==> src/rtl/fwd_pkg.sv <==
// Shared encodings and shadow-stage record for the forwarding/stall controller.
package fwd_pkg;

    typedef enum logic [1:0] {
        SEL_RF = 2'd0,
        SEL_M  = 2'd1,
        SEL_W  = 2'd2,
        SEL_E  = 2'd3
    } fwd_sel_t;

    localparam logic [1:0] TUSE_NONE = 2'd3;

    // Control half of a shadow stage; addresses live beside it because their width is a module parameter.
    typedef struct packed {
        logic       valid;
        logic       we;
        logic [1:0] tnew;
    } stage_t;

    function automatic logic [1:0] tnew_step(input logic [1:0] t);
        return (t == 2'd0) ? 2'd0 : t - 2'd1;
    endfunction

endpackage

==> src/rtl/md_busy_counter.sv <==
// Loadable down-counter tracking how long the mult/div unit stays occupied.
module md_busy_counter #(
    parameter int MULT_LAT = 5,
    parameter int DIV_LAT  = 10
) (
    input  logic clk,
    input  logic reset,
    input  logic i_load,
    input  logic i_div,
    output logic o_busy
);
    localparam int MAX_LAT = (MULT_LAT > DIV_LAT) ? MULT_LAT : DIV_LAT;
    localparam int CW      = $clog2(MAX_LAT + 1);

    logic [CW-1:0] r_count;

    always_ff @(posedge clk or posedge reset) begin
        if (reset) begin
            r_count <= '0;
        end else if (i_load) begin
            r_count <= i_div ? CW'(DIV_LAT) : CW'(MULT_LAT);
        end else if (r_count != '0) begin
            r_count <= r_count - CW'(1);
        end
    end

    assign o_busy = (r_count != '0);

endmodule

==> src/rtl/fwd_stall_ctrl.sv <==
// Shadow E/M/W tracker that produces the D-stage stall and the D/E/M bypass selects.
// Define FWD_MD_UNIT_EN to add the mult/div busy interlock.
module fwd_stall_ctrl
    import fwd_pkg::*;
#(
    parameter int REG_AW   = 5,
    parameter int NUM_SRC  = 2,
    parameter int MULT_LAT = 5,
    parameter int DIV_LAT  = 10
) (
    input  logic                      clk,
    input  logic                      reset,
    input  logic                      d_valid,
    input  logic [NUM_SRC*REG_AW-1:0] d_src_addr,
    input  logic [NUM_SRC*2-1:0]      d_src_tuse,
    input  logic [REG_AW-1:0]         d_dst_addr,
    input  logic                      d_dst_we,
    input  logic [1:0]                d_dst_tnew,
    input  logic                      d_md_start,
    input  logic                      d_md_div,
    input  logic                      d_md_use,
    output logic                      stall,
    output logic [NUM_SRC*2-1:0]      fwd_d_sel,
    output logic [NUM_SRC*2-1:0]      fwd_e_sel,
    output logic [1:0]                fwd_m_sel,
    output logic                      md_busy
);
    localparam int RT_IDX = (NUM_SRC > 1) ? 1 : 0;

    stage_t                         r_e, r_m, r_w;
    logic [REG_AW-1:0]              r_e_dst, r_m_dst, r_w_dst, r_m_rt;
    logic [NUM_SRC-1:0][REG_AW-1:0] r_e_src;
    logic [NUM_SRC-1:0][REG_AW-1:0] w_d_src;
    logic [NUM_SRC-1:0]             w_hazard;
    logic                           w_data_stall, w_md_stall;

    function automatic logic hit(input stage_t s, input logic [REG_AW-1:0] dst,
                                 input logic [REG_AW-1:0] a);
        return s.valid && s.we && (dst == a) && (a != '0);
    endfunction

    // Nearest matching stage decides; a result not yet produced yields RF.
    function automatic fwd_sel_t pick(input logic he, input logic hm, input logic hw,
                                      input logic [1:0] te, input logic [1:0] tm,
                                      input logic [1:0] tw);
        if (he) return (te == 2'd0) ? SEL_E : SEL_RF;
        if (hm) return (tm == 2'd0) ? SEL_M : SEL_RF;
        if (hw) return (tw == 2'd0) ? SEL_W : SEL_RF;
        return SEL_RF;
    endfunction

    assign w_d_src = d_src_addr;

    generate
        for (genvar gi = 0; gi < NUM_SRC; gi++) begin : g_src
            logic [1:0] w_tuse;
            logic       w_he, w_hm, w_hw, w_em, w_ew;

            assign w_tuse = d_src_tuse[gi*2 +: 2];
            assign w_he   = hit(r_e, r_e_dst, w_d_src[gi]);
            assign w_hm   = hit(r_m, r_m_dst, w_d_src[gi]);
            assign w_hw   = hit(r_w, r_w_dst, w_d_src[gi]);
            assign w_hazard[gi] = (w_tuse != TUSE_NONE) &&
                                  ((w_he && (r_e.tnew > w_tuse)) ||
                                   (w_hm && (r_m.tnew > w_tuse)) ||
                                   (w_hw && (r_w.tnew > w_tuse)));
            assign fwd_d_sel[gi*2 +: 2] = pick(w_he, w_hm, w_hw, r_e.tnew, r_m.tnew, r_w.tnew);

            assign w_em = hit(r_m, r_m_dst, r_e_src[gi]);
            assign w_ew = hit(r_w, r_w_dst, r_e_src[gi]);
            assign fwd_e_sel[gi*2 +: 2] = pick(1'b0, w_em, w_ew, r_e.tnew, r_m.tnew, r_w.tnew);
        end
    endgenerate

    assign fwd_m_sel    = pick(1'b0, 1'b0, hit(r_w, r_w_dst, r_m_rt), r_e.tnew, r_m.tnew, r_w.tnew);
    assign w_data_stall = d_valid && (|w_hazard);
    assign stall        = w_data_stall || w_md_stall;

    always_ff @(posedge clk or posedge reset) begin
        if (reset) begin
            r_e     <= '0;
            r_m     <= '0;
            r_w     <= '0;
            r_e_dst <= '0;
            r_m_dst <= '0;
            r_w_dst <= '0;
            r_e_src <= '0;
            r_m_rt  <= '0;
        end else begin
            if (stall) begin
                r_e     <= '0;
                r_e_dst <= '0;
                r_e_src <= '0;
            end else begin
                r_e     <= '{valid: d_valid, we: d_dst_we, tnew: d_dst_tnew};
                r_e_dst <= d_dst_addr;
                r_e_src <= w_d_src;
            end
            r_m     <= '{valid: r_e.valid, we: r_e.we, tnew: tnew_step(r_e.tnew)};
            r_m_dst <= r_e_dst;
            r_m_rt  <= r_e_src[RT_IDX];
            r_w     <= '{valid: r_m.valid, we: r_m.we, tnew: tnew_step(r_m.tnew)};
            r_w_dst <= r_m_dst;
        end
    end

`ifdef FWD_MD_UNIT_EN
    logic r_e_md_start, r_e_md_div;

    // The counter loads as the starting instruction leaves E, so hi/lo readers also wait on E.
    always_ff @(posedge clk or posedge reset) begin
        if (reset) begin
            r_e_md_start <= 1'b0;
            r_e_md_div   <= 1'b0;
        end else if (stall) begin
            r_e_md_start <= 1'b0;
            r_e_md_div   <= 1'b0;
        end else begin
            r_e_md_start <= d_valid && d_md_start;
            r_e_md_div   <= d_md_div;
        end
    end

    md_busy_counter #(
        .MULT_LAT (MULT_LAT),
        .DIV_LAT  (DIV_LAT)
    ) u_md_busy (
        .clk    (clk),
        .reset  (reset),
        .i_load (r_e_md_start),
        .i_div  (r_e_md_div),
        .o_busy (md_busy)
    );

    assign w_md_stall = d_valid && d_md_use && (md_busy || r_e_md_start);
`else
    assign md_busy    = 1'b0;
    assign w_md_stall = 1'b0;
`endif

endmodule

==> config.mk <==
export PLATFORM = asap7
export DESIGN_NAME = fwd_stall_ctrl
export DESIGN_NICKNAME = d
export VERILOG_FILES = /design/src/rtl/fwd_pkg.sv /design/src/rtl/md_busy_counter.sv /design/src/rtl/fwd_stall_ctrl.sv
export SDC_FILE = /design/constraint.sdc
export NUM_CORES = 1
export LEC_CHECK = 0
export CAP_MARGIN = 0
export CORE_UTILIZATION = 45
export CORNER = WC
export CTS_CLUSTER_DIAMETER = 40
export CTS_CLUSTER_SIZE = 25
export DETAILED_ROUTE_END_ITERATION = 12
export DONT_BUFFER_PORTS = 1
export GPL_TIMING_DRIVEN = 1
export MAX_ROUTING_LAYER = M5
export PLACE_DENSITY_LB_ADDON = 0.12
export SYNTH_ARGS = -nofsm -noshare
export SYNTH_HDL_FRONTEND = slang
export SYNTH_SLANG_ARGS = --single-unit
==> constraint.sdc <==
# times in ps, capacitances in fF
create_clock -name clk -period 940 [get_ports clk]
set_input_delay 235 -clock clk [delete_from_list [all_inputs] [get_ports clk]]
set_output_delay 235 -clock clk [all_outputs]
set_load 5 [all_outputs]
==> qor.yml, run 1 <==
synth:
  syn_inst: 278
  syn-cell-area_um2: 41.6
  ys_seq_area_frac: 0.383
  synth_top_area_share: 0.383
  yosysUniqueCellTypes: 37
  syn_area_per_cell_um2: 0.150
  yosysTopAreaCell: "DFFASRHQNx1"
  synthArstFlopShare: 1.00
  synthTopCellsByCount: "42 x DFFASRHQNx1, 26 x INVx1, 26 x XOR2x2"
  netlist_top_cells_area: "DFFASRHQNx1 38%, XOR2x2 10%, XNOR2x2 6.9%, AO32x1 5.1%, AND2x4 3.5%"
  synthMostInstantiatedCell: "DFFASRHQNx1"
  synth_ff_type: "DFFASRHQNx1"
  yosysWarnings: 1
  ys_ff_latch: 42
sta:
  slew_violations: 0
  setup_viol: 0
  finalHoldViolCount: 0
  relSlewSlack: 0.345
  fmax_mhz: 1250
  rsz0062_at_grt: "no"
  finalCritPeriodShare: 0.852
  finalWorstSetupSlack_ps: 139
  finClkSkew_ps: 10.6
  tns_ps: 0
  min_period_ps: 801
  tightest_slew_ps: 210
clock_network:
  tritoncts: "done"
  clock_latency_ps: 84
  cts_setup_buffers: 0
  htreeDepth: 2
  cts_buffers: 5
  root_buffer: "BUFx2"
  cts.repair.resized: 0
  clock_path_buffers: 2
  path_clk_slew_ps: 58
  clock-sinks: 42
  cts_hold_buf: 0
route:
  first_pass_iters: 4
  drt_iter0_drc: 49
  vias: 2495
  drc: 0
  routed_via_density: 6.78
  antenna_left: 0
  post_drt_wl_per_cell_um: 2.13
  wl_um: 784
run:
  max-cap-violations: 0
run_status:
  outcome: "finished clean"
floorplanning:
  fp.dieW_um: 11.6
  io_pins: 40
  die_area_um2: 135
  die_h_um: 11.6
  initial_utilization: 0.460
  fp-row-count: 35
  core_um2: 90.3
setup_path:
  setup.worst_path.start_class: "input pin"
  required_ps: 705
  worstSetupEndpointType: "output pin"
  critPathKind: "input pin to output pin"
  worstPathArrival_ps: 566
  worst-path-max-fanout: 20
global_route:
  track_usage: 0.0928
  grt_pass1_wl_um: 1190
  gr-total-overflow: 0
  grt_pass1_vias: 2230
  grt_start_max_net_pins: 31
placed_design:
  place_area_um2: 42.7
  gp_congestion: 0.566
  io_buffers: 0
  post-place-ws_ps: 138
  hpwl_um: 585
power_and_ir_drop:
  p_leak_nw: 370
  power.density_nw_per_um2: 2030
  peakVddDrop_v: 0.000640
cells_and_area:
  drive_above_1_share: 0.315
  syn2layout_area_growth_pct: 4.70
  antenna_cells: 0
  fin_area_um2: 43.5
  final_core_util: 0.482
  fill_cells: 489
  finalNetCount: 325
worst_hold_path:
  hold_path.class: "flop to flop"
cell usage in the layout, fill, tap and decap left out, drive strengths merged:
| cell | count |
|---|---|
| TIEHI | 42 |
| AND4 | 13 |
| NAND3 | 4 |
| BUF | 9 |
| OR3 | 5 |
| NOR2 | 9 |
| AND5 | 4 |
| INV | 27 |
| NOR3 | 1 |
| AO21 | 6 |
| AND3 | 11 |
| TIELO | 2 |
| MAJ | 3 |
| OA211 | 2 |
| AND2 | 25 |
| AOI21 | 3 |
| OR4 | 1 |
| OAI21 | 1 |
| OR2 | 5 |
| OR5 | 3 |
| OAI22 | 1 |
| XOR2 | 26 |
| NAND2 | 7 |
| OA222 | 1 |
| XNOR2 | 21 |
| AO32 | 18 |
| AOI22 | 3 |
| DFFASRHQN | 42 |
| OA21 | 2 |
| AO221 | 1 |
kinds of logic after synthesis:
kind of cell | synth area share
XOR/XNOR | 0.182
other | 0.00210
flip-flops | 0.383
AND/OR/NAND/NOR | 0.219
buffers and inverters | 0.0975
AO/OA/AOI/OAI | 0.107
adder cells (fa/ha/maj) | 0.00947
sequential cells by signal, indices dropped and copies added, names as in the netlist:
register	count
r_m_rt	5
r_m	4
r_w	4
r_w_dst	5
r_e_dst	5
r_e_src	10
r_e	4
r_m_dst	5
layout make-up:
type	instances	area [µm²]	share of cell area
clock buffers	7	0.744	0.0171
clock inverters	1	0.0875	0.00201
inverters	26	1.15	0.0265
multi-input cells	176	21.5	0.494
flip-flops and latches	42	15.9	0.366
well taps	70	2.04	0.0469
tie cells	44	1.92	0.0442
repair buffers	2	0.146	0.00335
critical path: stages:
cell     delay [ps]
OR5x1            94
AND3x1           39
NAND2x1          33
OA222x2          99
AOI21x1          61
where the power goes:
part	switching, mW	leakage, nW	internal, mW
clock	0.0140	13.7	0.0110
combinational	0.00799	248	0.0131
sequential	0.00471	109	0.0374
worst paths after layout:
kind,startpoint,cells past startpoint,slack (ps),to
max,d_src_addr[9],5,139,stall
min,r_m[3],1,69,r_w[3]
max reg2reg,r_m_dst[4],6,425,r_e[1]
min reg2reg,r_m[3],1,69,r_w[3]
max in group asynchronous,reset,2,641,r_e_src[0]
min in group asynchronous,reset,1,129,r_e[1]
stage by stage:
| step | hold slack, ps | cells | total power [mW] |
|---|---|---|---|
| 6_report | 69.4 | 368 | 0.0885 |
| 4_1_cts | 68.8 | 368 | 0.0890 |
| 3_5_place_dp | 76.9 | 360 | 0.0646 |
| 5_1_grt | 69.9 | 368 | 0.0915 |
| 2_1_floorplan | 75.5 | 320 | 0.0647 |
| 3_3_place_gp | 75.6 | 360 | 0.0644 |
metal layers:
| layer | share of wire | wire length (µm) | GRT usage |
|---|---|---|---|
| M2 | 0.42 | 330 | 0.162 |
| M7 | 0 | 0 | - |
| M4 | 0.069 | 54 | 0.0269 |
| M3 | 0.48 | 380 | 0.143 |
| M6 | 0 | 0 | - |
| M5 | 0.024 | 19 | 0.0162 |
No activity file was read; power rests on OpenSTA's default activity.
==> run 2: changes to the inputs <==
- PLACE_DENSITY_LB_ADDON: 0.12 -> default
==> run 2 against run 1 <==
  * Register-to-register slack gained 4 ps
  * Clock skew is essentially flat
  * Count of clock-buffer cells in the layout is 1 lower
  * Sequential power hardly changed
  * First-iteration DRC count is 45% higher
  * Combinational power barely moved
  * Utilization decreased by 0.34 points
  * Final cell count is 0.27% lower
  * Sequential share of layout area increased by 0.26 points
  * Clock power down 25%
  * Total power is 7.1% lower
  * Largest cell class unchanged
  * Highest routed layer unchanged
==> qor.yml, run 2 (synthesis gave the netlist of run 1 again) <==
run_status:
  outcome: "finished clean"
placed_design:
  place_area_um2: 42.7
  io_buffers: 0
  post-place-ws_ps: 137
  hpwl_um: 593
  gp_congestion: 0.583
sta:
  tightest_slew_ps: 176
  relSlewSlack: 0.449
  slew_violations: 0
  setup_viol: 0
  finalWorstSetupSlack_ps: 132
  tns_ps: 0
  fmax_mhz: 1240
  min_period_ps: 808
  finalCritPeriodShare: 0.859
  rsz0062_at_grt: "no"
  finClkSkew_ps: 10.6
  holdWs_ps: 74.5
  finalHoldViolCount: 0
worst_hold_path:
  min_to: "r_m[3]"
  worstHoldPathCells: 1
  min_from: "r_e[3]"
  hold_path.class: "flop to flop"
global_route:
  grt_pass1_vias: 2310
  gr-total-overflow: 0
  grt_start_max_net_pins: 23
  track_usage: 0.0958
  grt_pass1_wl_um: 1230
floorplanning:
  die_area_um2: 135
  fp-row-count: 35
  fp.dieW_um: 11.6
  io_pins: 40
  die_h_um: 11.6
  core_um2: 90.3
  initial_utilization: 0.460
power_and_ir_drop:
  power.density_nw_per_um2: 1900
  peakVddDrop_v: 0.000584
  p_leak_nw: 364
route:
  wl_um: 793
  antenna_left: 0
  wl_m3_um: 395
  drc: 0
  routed_via_density: 6.79
  vias: 2491
  post_drt_wl_per_cell_um: 2.16
  wl_m2_um: 310
  first_pass_iters: 4
  m4_length_um: 67
  drt_iter0_drc: 71
cells_and_area:
  antenna_cells: 0
  fin_area_um2: 43.2
  drive_above_1_share: 0.313
  syn2layout_area_growth_pct: 3.96
  finalNetCount: 325
  top_register: "r_e_src"
  layout_common_cells: "42 x DFFASRHQNx1, 42 x TIEHIx1, 26 x XOR2x2, 25 x INVx1"
  final_core_util: 0.478
  largest_register_ffs: 10
clock_network:
  tritoncts: "done"
  clock-sinks: 42
  path_clk_slew_ps: 62
  cts_hold_buf: 0
  cts.repair.resized: 0
  clock_latency_ps: 83
  htreeDepth: 2
  root_buffer: "BUFx2"
  clock_path_buffers: 2
  cts_setup_buffers: 0
  cts_buffers: 5
setup_path:
  worstPathArrival_ps: 573
  worst-path-max-fanout: 20
  regToRegEndpoint: "r_e_src[7]"
  timing.rr.start: "r_m_dst[4]"
  setup.worst_path.start_class: "input pin"
  critPathKind: "input pin to output pin"
  ff2ff_setup_slack_ps: 429
  required_ps: 705
  worstSetupEndpointType: "output pin"
  r2r.worst_path.cells: 6
run:
  max-cap-violations: 0
-- run 2: cell count changes in the layout (fill, tap and decap cells not counted) --
cell    change
BUFx10      -1
BUFx2       +1
BUFx8       -1
-- run 2: per-layer routing --
layer,GRT usage,part of all wire,vias up
M7,-,0,-
M6,-,0,0
M5,0.0168,0.025,0
M4,0.0236,0.084,25
M3,0.149,0.50,137
M2,0.169,0.39,1407
M1,-,-,922
-- run 2: final cells by class --
cell class,instances,area (µm²)
flip-flops and latches,42,15.9
well taps,70,2.04
fillers,501,47.1
repair buffers,2,0.146
inverters,26,1.15
clock inverters,1,0.0875
clock buffers,6,0.437
multi-input cells,176,21.5
tie cells,44,1.92
-- run 2: power by group --
part	total [mW]	switching, mW	leakage [nW]	internal [mW]
sequential	0.0422	0.00469	109	0.0374
combinational	0.0214	0.00807	248	0.0131
clock	0.0187	0.0132	7.07	0.00553
total	0.0822	0.0259	364	0.0560
-- run 2: per-stage QoR --
stage / cells / total power, mW
CTS: 367 / 0.0825
global placement: 360 / 0.0642
finish: 367 / 0.0822
detailed placement: 360 / 0.0646
global route: 367 / 0.0847
floorplan: 320 / 0.0647
-- run 2: worst max-delay path by stage --
stage,from,end,slack (ps),depth (start not counted)
finish,d_src_addr[9],stall,132,5
global route,d_src_addr[9],stall,124,5
CTS,d_src_addr[9],stall,137,5
detailed placement,d_src_addr[9],stall,137,5
global placement,d_src_addr[9],stall,139,5
floorplan,d_src_addr[9],stall,162,7
-- run 2: worst max-delay path: stages --
cell	delay, ps
OR5x1	94
AND3x1	39
NAND2x1	34
OA222x2	101
AOI21x1	62
